==> config.mk <==
export PLATFORM = asap7
export DESIGN_NAME = bcd_entry_controller_flat
export DESIGN_NICKNAME = d
export VERILOG_FILES = /design/src/rtl/bcd_entry_controller_pkg.sv /design/src/rtl/bcd_entry_controller_if.sv /design/src/rtl/bcd_entry_controller_digit_check.sv /design/src/rtl/bcd_entry_controller.sv /design/src/flat_wrapper.sv
export SDC_FILE = /design/constraint.sdc
export NUM_CORES = 1
export LEC_CHECK = 0
export BUFFER_PORTS_ARGS = -buffer_cell BUFx2_ASAP7_75t_R
export CAP_MARGIN = 20
export CELL_PAD_IN_SITES_DETAIL_PLACEMENT = 1
export CELL_PAD_IN_SITES_GLOBAL_PLACEMENT = 1
export CORE_MARGIN = 0.75
export CORE_UTILIZATION = 41
export CORNER = TC
export DETAILED_ROUTE_END_ITERATION = 10
export GPL_TIMING_DRIVEN = 0
export MAX_ROUTING_LAYER = M5
export PLACE_DENSITY = 0.87
export RECOVER_POWER = 50
export SYNTH_ARGS = -nofsm -noshare
export SYNTH_HDL_FRONTEND = slang
export SYNTH_HIERARCHICAL = 1
export SYNTH_MINIMUM_KEEP_SIZE = 0
export SYNTH_SLANG_ARGS = --single-unit
==> constraint.sdc <==
# times in ps, capacitances in fF
create_clock -name clk -period 240 [get_ports clk]
set_input_delay 36 -clock clk [delete_from_list [all_inputs] [get_ports clk]]
set_output_delay 36 -clock clk [all_outputs]
set_load 0.5 [all_outputs]
==> src/rtl/bcd_entry_controller_pkg.sv <==
// Shared definitions for the BCD digit entry controller.
// Holds the FSM state type and the default word size.
package bcd_entry_controller_pkg;

  localparam logic [3:0] BCD_MAX  = 4'd9;
  localparam int         DEF_NDIG = 4;

  typedef enum logic {
    ST_COLLECT = 1'b0,
    ST_HOLD    = 1'b1
  } state_e;

endpackage

==> src/rtl/bcd_entry_controller_if.sv <==
// Digit-in / word-out handshake bundle for the BCD entry controller.
// The controller is the slave; the digit source and word sink form the master.
interface bcd_entry_controller_if #(
  parameter int NDIG = 4
);
  localparam int CW = $clog2(NDIG + 1);

  logic              in_valid;
  logic              in_ready;
  logic [3:0]        in_digit;
  logic              in_last;
  logic              out_valid;
  logic              out_ready;
  logic [4*NDIG-1:0] out_value;
  logic [CW-1:0]     out_count;
  logic              out_err;
  logic              out_ovf;

  modport master (
    output in_valid, in_digit, in_last, out_ready,
    input  in_ready, out_valid, out_value,
    input  out_count, out_err, out_ovf
  );

  modport slave (
    input  in_valid, in_digit, in_last, out_ready,
    output in_ready, out_valid, out_value,
    output out_count, out_err, out_ovf
  );

endinterface

==> src/rtl/bcd_entry_controller_digit_check.sv <==
// Flags a 4-bit code that is not a BCD digit (10..15).
// Purely combinational.
module bcd_digit_check (
  input  logic [3:0] d,
  output logic       bad
);

  assign bad = d[3] & (d[2] | d[1]);

endmodule

==> src/rtl/bcd_entry_controller.sv <==
// Collects BCD digits into a packed word and hands it off via valid/ready.
// Invalid digits and digit overflow are flagged sticky per word.
module bcd_entry_controller
  import bcd_entry_controller_pkg::*;
#(
  parameter int NDIG = DEF_NDIG
) (
  input  logic clk,
  input  logic rst_n,
  input  logic clear,
  bcd_entry_controller_if.slave bus
);

  localparam int CW = $clog2(NDIG + 1);

  state_e            state_q, state_d;
  logic [4*NDIG-1:0] value_q, value_d;
  logic [CW-1:0]     count_q, count_d;
  logic              err_q, err_d;
  logic              ovf_q, ovf_d;

  logic              bad;
  logic [4*NDIG+3:0] shifted;

  bcd_digit_check u_chk (
    .d   (bus.in_digit),
    .bad (bad)
  );

  // Oldest digit falls off the top when the word is already full.
  assign shifted = {value_q, bus.in_digit};

  always_ff @(posedge clk or negedge rst_n) begin
    if (!rst_n) begin
      state_q <= ST_COLLECT;
      value_q <= '0;
      count_q <= '0;
      err_q   <= 1'b0;
      ovf_q   <= 1'b0;
    end else begin
      state_q <= state_d;
      value_q <= value_d;
      count_q <= count_d;
      err_q   <= err_d;
      ovf_q   <= ovf_d;
    end
  end

  always_comb begin
    state_d = state_q;
    value_d = value_q;
    count_d = count_q;
    err_d   = err_q;
    ovf_d   = ovf_q;
    if (clear) begin
      state_d = ST_COLLECT;
      value_d = '0;
      count_d = '0;
      err_d   = 1'b0;
      ovf_d   = 1'b0;
    end else begin
      unique case (state_q)
        ST_COLLECT: begin
          if (bus.in_valid) begin
            if (bad) begin
              err_d = 1'b1;
            end else begin
              value_d = shifted[4*NDIG-1:0];
              if (count_q == CW'(NDIG)) ovf_d = 1'b1;
              else count_d = count_q + CW'(1);
            end
            if (bus.in_last) state_d = ST_HOLD;
          end
        end
        ST_HOLD: begin
          if (bus.out_ready) begin
            state_d = ST_COLLECT;
            value_d = '0;
            count_d = '0;
            err_d   = 1'b0;
            ovf_d   = 1'b0;
          end
        end
        default: state_d = ST_COLLECT;
      endcase
    end
  end

  assign bus.in_ready  = (state_q == ST_COLLECT);
  assign bus.out_valid = (state_q == ST_HOLD);
  assign bus.out_value = value_q;
  assign bus.out_count = count_q;
  assign bus.out_err   = err_q;
  assign bus.out_ovf   = ovf_q;

endmodule

==> src/flat_wrapper.sv <==
// flat-port wrapper written by rule: the top's interface ports become plain ports
module bcd_entry_controller_flat import bcd_entry_controller_pkg::*;
#(
  parameter int NDIG = DEF_NDIG
)
  (clk, rst_n, clear, bus_in_valid, bus_in_digit, bus_in_last, bus_out_ready, bus_in_ready, bus_out_valid, bus_out_value, bus_out_count, bus_out_err, bus_out_ovf);
  bcd_entry_controller_if #(.NDIG(NDIG)) bus_i ();
  input  logic clk;
  input  logic rst_n;
  input  logic clear;
  input wire logic [$bits(bus_i.in_valid)-1:0] bus_in_valid;
  input wire logic [$bits(bus_i.in_digit)-1:0] bus_in_digit;
  input wire logic [$bits(bus_i.in_last)-1:0] bus_in_last;
  input wire logic [$bits(bus_i.out_ready)-1:0] bus_out_ready;
  output wire logic [$bits(bus_i.in_ready)-1:0] bus_in_ready;
  output wire logic [$bits(bus_i.out_valid)-1:0] bus_out_valid;
  output wire logic [$bits(bus_i.out_value)-1:0] bus_out_value;
  output wire logic [$bits(bus_i.out_count)-1:0] bus_out_count;
  output wire logic [$bits(bus_i.out_err)-1:0] bus_out_err;
  output wire logic [$bits(bus_i.out_ovf)-1:0] bus_out_ovf;
  assign bus_i.in_valid = bus_in_valid;
  assign bus_i.in_digit = bus_in_digit;
  assign bus_i.in_last = bus_in_last;
  assign bus_i.out_ready = bus_out_ready;
  assign bus_in_ready = bus_i.in_ready;
  assign bus_out_valid = bus_i.out_valid;
  assign bus_out_value = bus_i.out_value;
  assign bus_out_count = bus_i.out_count;
  assign bus_out_err = bus_i.out_err;
  assign bus_out_ovf = bus_i.out_ovf;
  bcd_entry_controller #(.NDIG(NDIG)) u_core (.clk(clk), .rst_n(rst_n), .clear(clear), .bus(bus_i));
endmodule
## Yosys cells after proc, flatten, opt, wreduce, memory -nomap -nowiden

Cells that the tools add are included.

| word-level totals | value |
|---|---|
| register bits after elaboration | 22 |
| input port bits | 10 |
| output and inout port bits | 23 |
| word-level logic and storage cells | 46 |

| operators by class | value |
|---|---|
| add/subtract/negate cells | 1 |
| equality and inequality tests | 7 |
| mux-type cells | 26 |
| bitwise gates (word level) | 3 |
| reductions and logical operators | 4 |

Operators with widths:

| cell | count |
|---|---|
| $mux W16 | 4 |
| $pmux W16 S2 | 1 |
| $mux W3 | 5 |
| $mux W1 | 12 |
| $ne A3 B3 Y1 const B | 4 |
| $reduce_and A4 Y1 | 2 |
| $ne A3 B2 Y1 const B | 2 |
| $pmux W1 S2 | 3 |
| $pmux W3 S2 | 1 |
| $reduce_and A3 Y1 | 2 |
| $add A3 B1 Y3 const B | 1 |
| $eq A3 B3 Y1 const B | 1 |
| $and A1 B1 Y1 | 1 |
| $not A1 Y1 | 1 |
| $or A1 B1 Y1 | 1 |

## Depth between registers and ports, before layout

Gate-level depths: netlist of run 1.

| depth | value |
|---|---|
| depth after elaboration | 6 |
| gate-level depth with buffers | 5 |
| gate-level depth less buffers | 4 |

## Hierarchy

Netlist of run 1, hierarchy kept.

Modules (own cells, without submodules):

| module | times used | cells an instance | area an instance (um^2) | sequential area each (um^2) |
|---|---|---|---|---|
| bcd_entry_controller | 1 | 108 | 15.892 | 8.340 |
| bcd_digit_check | 1 | 1 | 0.102 | 0.000 |

## Worst setup path before layout of run 1

No wires, ideal clock.

| path | value |
|---|---|
| path type | flip-flop to flip-flop |
| start point | register u_core.state_q (netlist: u_core/bus.out_valid) |
| end point | register u_core.value_q[0] (netlist: u_core/bus.out_value[0]) |
| library setup time | 18.7 ps |
| arrival | 198.7 ps |
| required time | 221.3 ps |
| path slack | 22.6 ps |
| stages on the path, launching flop included | 5 |
| buffers on the path | 1 |
| period minus slack after synthesis | 217.4 ps |
| path through | DFFASRHQNx1 AND2x4 AOI221x1 BUFx6f AO21x2 |

| on the way | value |
|---|---|
| longest elaborated chain between the ends | 3 |
| elaborated cells between the ends (all ways) | 7 |
| those cells by class | eq/ne (3); mux (2); bitwise (1); reduce/logical (1) |

RTL lines:

| what | RTL line | RTL |
|---|---|---|
| from (decl) | bcd_entry_controller.sv:16 | `state_e state_q, state_d;` |
| from (signal assigned) | bcd_entry_controller.sv:41 | `state_q <= state_d;` |
| $not A1 Y1 | bcd_entry_controller.sv:62 | `unique case (state_q)` |
| $ne A3 B3 Y1 (no source line) or $pmux W16 S2 (tied branches) | -- |  |
| $reduce_and A3 Y1 (no source line) or $mux W16 (tied branches) | -- |  |
| to (signal assigned) | bcd_entry_controller.sv:42 | `value_q <= value_d;` |
| to (decl) | bcd_entry_controller.sv:17 | `logic [4*NDIG-1:0] value_q, value_d;` |

Parallel ways exist; a longest one is shown, timed or not.
A chain may end at the register's enable or synchronous reset.

## Worst setup path after layout of run 1

| path | value |
|---|---|
| start point | register u_core.state_q (netlist: u_core/bus.out_valid) |
| end point | register u_core.value_q[8] (netlist: u_core/bus.out_value[8]) |

Same word-level chain as after synthesis.

==> impl_metrics.ini, run 1 <==
[timing]
setup_viol = 0
max_freq_mhz = 4350
drv_slew = 0
rsz0062_at_grt = false
slew_headroom = 0.691
setup_slack_ps = 10.1
fin_skew_ps = 4.09
period_needed_ps = 230
hold_viol_final = 0
finalCritPeriodShare = 0.958
worst_pin_slew_ps = 98.8

[die]
rows = 22
core_area_um2 = 36.9
ios = 33
die_x_um = 7.75
fp.dieH_um = 7.75
initial_core_util = 0.434
dieArea_um2 = 60.0

[layout]
postLayoutCellArea_um2 = 21.0
drive_gt1_frac = 0.377
syn_to_final_growth_pct = 31.3
nets = 178
diodes = 0

[routing]
m2Wirelength_um = 131
vias_per_cell = 6.14
m3_length_um = 197
drt_iter0_markers = 9
drc_errors = 0
top_layer = M5
drt-wirelength-per-cell_um = 1.76
m4_length_um = 22
routed_wl_um = 371
vias = 1295
ant_nets = 0
firstDrtPassIters = 3

[cts]
cts_tree = built
htreeDepth = 1
clockBufferDepth = 2
clock-root-buffer = BUFx2
cts_buffers = 3
cts_sinks = 22
clk_pin_slew_worst_paths_ps = 38
clock_latency_ps = 49

[synth]
ys_seq_area_frac = 0.521
syn_area_per_cell_um2 = 0.147
synth.distinct_cells = 22
synthTopCellsByCount = INVx1 (23), DFFASRHQNx1 (22), AND5x1 (17), AO21x2 (10), AO21x1 (7)
synth_most_common_cell = INVx1
synth_cells = 109
synth.area.top_cells = DFFASRHQNx1 (52%), AND5x1 (12%), AO21x2 (6.4%)
async_flop_share = 1.00
syn_area_um2 = 16.0
ys.flop_type = DFFASRHQNx1
synth_top_area_cell = DFFASRHQNx1
netlist.area_leader.share = 0.521
ys_warn_count = 34
yosys_register_bits = 22

[worst_setup_path]
cp.depth = 4
startpoint = u_core/bus.out_valid
critPathTopFamily = flip-flops
r2r_slack_ps = 10
setup.worst_path.end = u_core/bus.out_value[8]
critPathBufInv = 2
crit_path_cell_trace = BUFx2, BUFx2, AND5x1, AO21x2
crit_required_ps = 274
cp_max_fo = 10
critPathMaxStageDelay_ps = 77
regToRegStartpoint = u_core/bus.out_valid
setup.worst_path.end_class = flip-flop
reg2reg_to = u_core/bus.out_value[8]
reg2reg_depth = 4
startpoint_type = flip-flop
crit_arrival_ps = 264
crit_path_frequent_cell = BUFx2
slowest_stage = DFFASRHQNx1
crit_type = flip-flop to flip-flop

[pwr]
vdd.ir_drop.worst_v = 0.00242
power_per_cell_area_mw_per_mm2 = 7930
p_leak_uw = 0.0151

[grt]
grt_max_degree = 23
gr-total-overflow = 0
grt_pass1_vias = 1313
grt_pass1_wl_um = 600
track_usage = 0.108

[flow_run]
max_cap_viol_count = 0

[placed_design]
place.gp.congestion = 0.516
dpl.hpwl_um = 275
io_buffers = 31
placed_cell_area_um2 = 20.5
pre_cts_slack_ps = -15.1

[status]
status = finished, final reports clean

[hold_path]
hold_class = input pin to asynchronous set/reset pin
cells by family after synthesis:
logic type,share of synthesized area
buffers and inverters,0.112
and+or+nand+nor,0.190
AOI/OAI and AO/OA,0.174
DFF,0.521
other,0.00273
through the flow:
step	hold WS (ps)	TNS (ps)	instances	util	power [uW]
3_5_place_dp	54.7	-147	205	0.555	107
5_1_grt	6.76	0	211	0.569	174
3_3_place_gp	53.8	-123	205	0.555	106
6_report	6.86	0	211	0.569	166
4_1_cts	9.42	0	211	0.570	167
2_1_floorplan	14.8	0	130	-	94.6
layer usage:
metal,vias to the layer above,track usage
M7,-,-
M6,0,-
M5,0,0.0376
M4,24,0.0164
M3,80,0.182
M2,712,0.166
M1,479,-
layout by cell type (no fill, tap or decap), drive strengths merged:
cell type,n
AND3,2
TIEHI,22
AND5,17
AOI21,1
AND4,2
NOR2,2
OA211,1
AO32,1
DFFASRHQN,22
AND2,3
AOI221,1
BUF,45
INV,24
OA21,3
AO21,17
OR2,1
AO221,2
NAND2,1
layout make-up:
| cell class | instances | area (um^2) |
|---|---|---|
| fillers | 301 | 15.9 |
| flip-flops and latches | 22 | 8.34 |
| multi-input cells | 54 | 5.82 |
| repair buffers | 33 | 2.42 |
| well taps | 44 | 1.28 |
| inverters | 24 | 1.05 |
| tie cells | 22 | 0.962 |
| plain buffers | 8 | 0.729 |
| clock buffers | 4 | 0.394 |
power breakdown:
| part | leakage [uW] | switching (uW) | internal [uW] |
|---|---|---|---|
| Clock | 0.000443 | 33.9 | 26.9 |
| Combinational | 0.0114 | 21.8 | 15.4 |
| Sequential | 0.00317 | 2.23 | 66.1 |
| Total | 0.0151 | 58.0 | 108 |
how the worst min path moves through the flow:
| stage | cells after the start | from | slack [ps] | endpoint |
|---|---|---|---|---|
| floorplan | 0 | rst_n | 15 | u_core/bus.out_count[0] |
| global placement | 1 | rst_n | 54 | u_core/bus.out_ovf |
| detailed placement | 1 | rst_n | 55 | u_core/bus.out_err |
| CTS | 2 | rst_n | 9 | u_core/bus.out_value[5] |
| global route | 2 | rst_n | 7 | u_core/bus.out_err |
| finish | 2 | rst_n | 7 | u_core/bus.out_err |
repair_timing:
action | in CTS | in global routing
setup buffers | 1 | 0
gates resized for setup | 0 | 0
setup endpoints to repair | 10 | 0
hold buffers | 1 | 0
hold endpoints to repair | 22 | 0
flip-flops by register name, indices dropped and copies added (netlist names):
name / cells
u_core/bus.out_value: 16
u_core/bus.out_ovf: 1
u_core/bus.out_count: 3
u_core/bus.out_valid: 1
u_core/bus.out_err: 1
No activity file was read; power rests on OpenSTA's default activity.
==> run 2: changes to the inputs <==
ABC_AREA = 1   (was default)
CORE_UTILIZATION = 39   (was 41)
CTS_CLUSTER_DIAMETER = 8   (was default)
PLACE_DENSITY = 0.85   (was 0.87)
clock period = 210 ps   (was 240 ps; I/O delays follow)
==> impl_metrics.ini, run 2 <==
[worst_setup_path]
regToRegStartpoint = u_core/bus.out_valid
r2r_slack_ps = -24
slowest_stage = DFFASRHQNx1
setup.worst_path.end_class = flip-flop
crit_required_ps = 243
crit_path_cell_trace = BUFx6f, OAI21x1, INVx1, OAI21x1, BUFx12, NAND2x2, OAI21x1
crit_arrival_ps = 267
startpoint_type = flip-flop
reg2reg_depth = 7
reg2reg_to = u_core/bus.out_value[15]
critPathMaxStageDelay_ps = 72
cp_max_fo = 5
crit_path_frequent_cell = OAI21x1
crit_type = flip-flop to flip-flop

[die]
initial_core_util = 0.398
core_area_um2 = 49.7
dieArea_um2 = 74.3
ios = 33
die_x_um = 8.62
fp.dieH_um = 8.62
rows = 26

[routing]
drt_iter0_markers = 22
firstDrtPassIters = 2
vias = 1390
ant_nets = 0
drc_errors = 0
drt-wirelength-per-cell_um = 1.33
vias_per_cell = 5.25
routed_wl_um = 352

[synth]
synth_top_area_cell = DFFASRHQNx1
synthTopCellsByCount = NAND2x1 (24), OAI21x1 (24), DFFASRHQNx1 (22), INVx1 (19), NAND2x2 (14)
netlist.area_leader.share = 0.422
synth.area.top_cells = DFFASRHQNx1 (42%), OAI21x1 (14%), NAND2x1 (11%)
ys.flop_type = DFFASRHQNx1
ys_seq_area_frac = 0.422
synth_cells = 138
syn_area_per_cell_um2 = 0.143
yosys_register_bits = 22
async_flop_share = 1.00
syn_area_um2 = 19.8
synth.distinct_cells = 21
ys_warn_count = 34

[grt]
grt_max_degree = 23
grt_pass1_wl_um = 609
track_usage = 0.0805
gr-total-overflow = 0
grt_pass1_vias = 1394

[pwr]
vdd.ir_drop.worst_v = 0.00274
seqPwrFrac = 0.333
p_sw_uw = 142
p_sw_frac = 0.432
power_per_cell_area_mw_per_mm2 = 12200
p_int_uw = 187
p_leak_uw = 0.0203
power_frac_comb = 0.490
finalPower_uw = 329
clock_power_share = 0.177

[layout]
largest_reg_flops = 16
seq_area_um2 = 8.34
fin_cells = 265
nets = 224
diodes = 0
fill_cells = 357
mostFrequentLayoutCells = BUFx2 (42), OAI21x1 (24), NAND2x1 (22), DFFASRHQNx1 (22), TIEHIx1 (22)
syn_to_final_growth_pct = 36.2
final_common_cell = BUFx2
drive_gt1_frac = 0.427
multi_input_area_um2 = 9.40

[cts]
clk_pin_slew_worst_paths_ps = 43
cts_tree = built
cts_buffers = 3
clockBufferDepth = 2
clock-root-buffer = BUFx2
htreeDepth = 1
clock_latency_ps = 49
cts_sinks = 22

[hold_path]
hold_class = input pin to asynchronous set/reset pin

[timing]
fin_skew_ps = 3.06
period_needed_ps = 234
hold_viol_final = 0
worst_pin_slew_ps = 98.3
slew_headroom = 0.693
rsz0062_at_grt = true
setup_slack_ps = -24.1
setup_tns_ps = -406
max_freq_mhz = 4270
setup_viol = 20
drv_slew = 0
finalCritPeriodShare = 1.11

[placed_design]
dpl.hpwl_um = 258
pre_cts_slack_ps = -46.8
io_buffers = 32
place_inst = 243
place.gp.congestion = 0.508

[status]
status = finished, violations left
violations = negative setup slack

[flow_run]
max_cap_viol_count = 0
## run 2: how the worst max path moves through the flow
stage                                    start                        to  slack [ps]  depth (start not counted)
after global routing      u_core/bus.out_valid  u_core/bus.out_value[15]         -32                          7
after CTS                 u_core/bus.out_valid   u_core/bus.out_value[7]         -25                          7
after detailed placement  u_core/bus.out_valid   u_core/bus.out_value[7]         -47                          7
final                     u_core/bus.out_valid  u_core/bus.out_value[15]         -24                          7
after global placement    u_core/bus.out_valid   u_core/bus.out_value[5]         -44                          7
after floorplan           u_core/bus.out_valid   u_core/bus.out_value[5]         -29                          7
## run 2: routing by layer
layer,vias to the layer above,part of all wire,GRT usage,wire length [um]
M4,29,0.040,0.0109,14
M5,0,0.060,0.0361,21
M3,47,0.52,0.128,183
M1,543,-,-,-
M7,-,0,-,0
M6,0,0,-,0
M2,771,0.38,0.126,133
## run 2: repair_timing
action | 4_1_cts | 5_1_grt
hold buffers | 6 | 1
resized for setup | 9 | 3
pin swaps | 8 | 2
setup buffers | 7 | 3
setup endpoints to repair | 22 | 24
cloned | 0 | 1
endpoints found under the hold margin | 27 | 1
## run 2: cell families after synthesis
logic type	Yosys count	synth area share
buf+inv	34	0.112
compound gates	34	0.197
simple gates	47	0.267
flops	22	0.422
other cells	1	0.00221
## run 2: power by group through the flow
stage | clock (uW) | sequential, uW | combinational (uW)
after floorplan | 0 | 114 | 101
after global routing | 62.2 | 111 | 170
after global placement | 0 | 115 | 132
after detailed placement | 0 | 115 | 133
after CTS | 58.0 | 110 | 155
final | 58.2 | 110 | 161
## run 2: area by class of cell
| type | count | share of cell area |
|---|---|---|
| Sequential cell | 22 | 0.310 |
| Clock inverter | 1 | 0.00271 |
| Tap cell | 52 | 0.0563 |
| Clock buffer | 3 | 0.00812 |
| Buffer | 6 | 0.0330 |
| Multi-Input combinational cell | 81 | 0.349 |
| Inverter | 28 | 0.0536 |
| Timing Repair Buffer | 50 | 0.152 |
| Tie cell | 22 | 0.0357 |
## run 2: metrics by stage
step | hold slack (ps) | utilization | cell area (um^2)
6_report | 0.851 | 0.542 | 26.9
5_1_grt | 2.47 | 0.542 | 26.9
4_1_cts | 1.46 | 0.532 | 26.4
3_5_place_dp | 50.7 | 0.496 | 24.7
3_3_place_gp | 51.0 | 0.496 | 24.7
2_1_floorplan | 10.3 | - | 20.8
## run 2: worst max-delay path: cells and delay by family (launching register included)
kind	cells	cell delay, ps
buffers and inverters	3	81
DFF	1	72
AOI/OAI and AO/OA	3	52
and+or+nand+nor	1	10
==> run 3: changes to the inputs <==
CORE_ASPECT_RATIO = 2   (was default)
==> impl_metrics.ini, run 3 (synthesis gave the netlist of run 2 again) <==
[routing]
drt-wirelength-per-cell_um = 1.24
top_layer = M5
vias_per_cell = 4.76
m4_length_um = 18
drt_iter0_markers = 10
firstDrtPassIters = 2
drc_errors = 0
m2Wirelength_um = 114
vias = 1351
m3_length_um = 201
routed_wl_um = 353
ant_nets = 0

[grt]
track_usage = 0.0838
grt_max_degree = 23
gr-total-overflow = 0
grt_pass1_vias = 1515
grt_pass1_wl_um = 625

[layout]
diodes = 0
mostFrequentLayoutCells = BUFx2 (42), OAI21x1 (24), NAND2x1 (22), DFFASRHQNx1 (22), TIEHIx1 (22)
final_common_cell = BUFx2
largest_reg_flops = 16
utilization = 0.542
fill_cells = 383
drive_gt1_frac = 0.433
syn_to_final_growth_pct = 37.6
nets = 221

[cts]
clockBufferDepth = 2
clock_latency_ps = 49
cts_sinks = 22
htreeDepth = 1
cts_tree = built
clock-root-buffer = BUFx2
cts_buffers = 3
clk_pin_slew_worst_paths_ps = 40

[die]
core_area_um2 = 50.2
die_x_um = 6.53
rows = 37
ios = 33
dieArea_um2 = 75.6
initial_core_util = 0.394
fp.dieH_um = 11.6

[pwr]
clock_power_share = 0.179
p_int_uw = 182
vdd.ir_drop.worst_v = 0.00559
p_sw_frac = 0.437
p_leak_uw = 0.0199
power_per_cell_area_mw_per_mm2 = 11900
p_sw_uw = 141
seqPwrFrac = 0.344
power_frac_comb = 0.476

[timing]
setup_tns_ps = -440
setup_slack_ps = -26.4
max_freq_mhz = 4230
hold_viol_final = 0
finalCritPeriodShare = 1.13
setup_viol = 20
drv_slew = 0
slew_headroom = 0.678
fin_skew_ps = 3.64
rsz0062_at_grt = true
period_needed_ps = 236
worst_pin_slew_ps = 103

[worst_setup_path]
reg2reg_depth = 5
crit_required_ps = 242
cp_max_fo = 10
crit_type = flip-flop to flip-flop
setup.worst_path.end_class = flip-flop
startpoint_type = flip-flop
crit_arrival_ps = 269

[placed_design]
io_buffers = 32
dpl.hpwl_um = 273
place.gp.congestion = 0.492

[status]
violations = negative setup slack
status = finished, violations left

[hold_path]
hold_class = input pin to asynchronous set/reset pin

[flow_run]
max_cap_viol_count = 0
[run 3: through the flow]
step                hold slack [ps]  cells  setup WS (ps)  instance area, um^2  total power [uW]
floorplan                      10.3    159          -28.7                 20.8               215
global route                   2.91    284          -34.0                 27.2               337
CTS                            4.22    284          -26.1                 27.1               324
global placement               50.2    265          -44.1                 25.3               247
detailed placement             50.9    265          -47.6                 25.3               248
finish                         2.37    284          -26.4                 27.2               323
[run 3: power groups by stage]
| stage | registers [uW] | logic [uW] | clock network, uW |
|---|---|---|---|
| final | 111 | 154 | 57.9 |
| after global routing | 113 | 161 | 63.4 |
| after CTS | 110 | 155 | 59.6 |
| after detailed placement | 115 | 133 | 0 |
| after global placement | 115 | 132 | 0 |
| after floorplan | 114 | 101 | 0 |
[run 3: final timing paths]
check                                               end                 start  slack [ps]
worst max-delay path            u_core/bus.out_value[0]  u_core/bus.out_valid         -26
worst min-delay path               u_core/bus.out_valid                 rst_n           2
worst max register to register  u_core/bus.out_value[0]  u_core/bus.out_valid         -26
worst min register to register       u_core/bus.out_err    u_core/bus.out_err          56
max in group asynchronous       u_core/bus.out_value[1]                 rst_n         179
min in group clk                     u_core/bus.out_ovf         bus_out_ready          12
[run 3: timing repair]
action                                  CTS  global route
pin swaps                                 6             2
endpoints found under the setup margin   22            25
gates resized for setup                   8             4
setup buffers                             8             0
hold buffers                              7             0
hold endpoints to repair                 27             0
[run 3: layer usage]
metal | vias to the layer above | track usage
M7 | - | -
M5 | 0 | 0.0287
M6 | 0 | -
M3 | 55 | 0.150
M1 | 537 | -
M4 | 25 | 0.0136
M2 | 734 | 0.116
[run 3: worst max-delay path, cell delays in order, from the launching register on]
cell,delay (ps)
DFFASRHQNx1,72
BUFx6f,28
NAND3x2,24
OAI21x1,35
BUFx4f,40
OAI21x1,17
[run 3: final cells by class]
cell class / count / area, um^2 / area share
multi-input cells: 81 / 9.42 / 0.346
flip-flops and latches: 22 / 8.34 / 0.307
repair buffers: 47 / 3.67 / 0.135
well taps: 74 / 2.16 / 0.0793
inverters: 28 / 1.47 / 0.0541
tie cells: 22 / 0.962 / 0.0354
plain buffers: 6 / 0.889 / 0.0327
clock buffers: 3 / 0.219 / 0.00804
clock inverters: 1 / 0.0729 / 0.00268
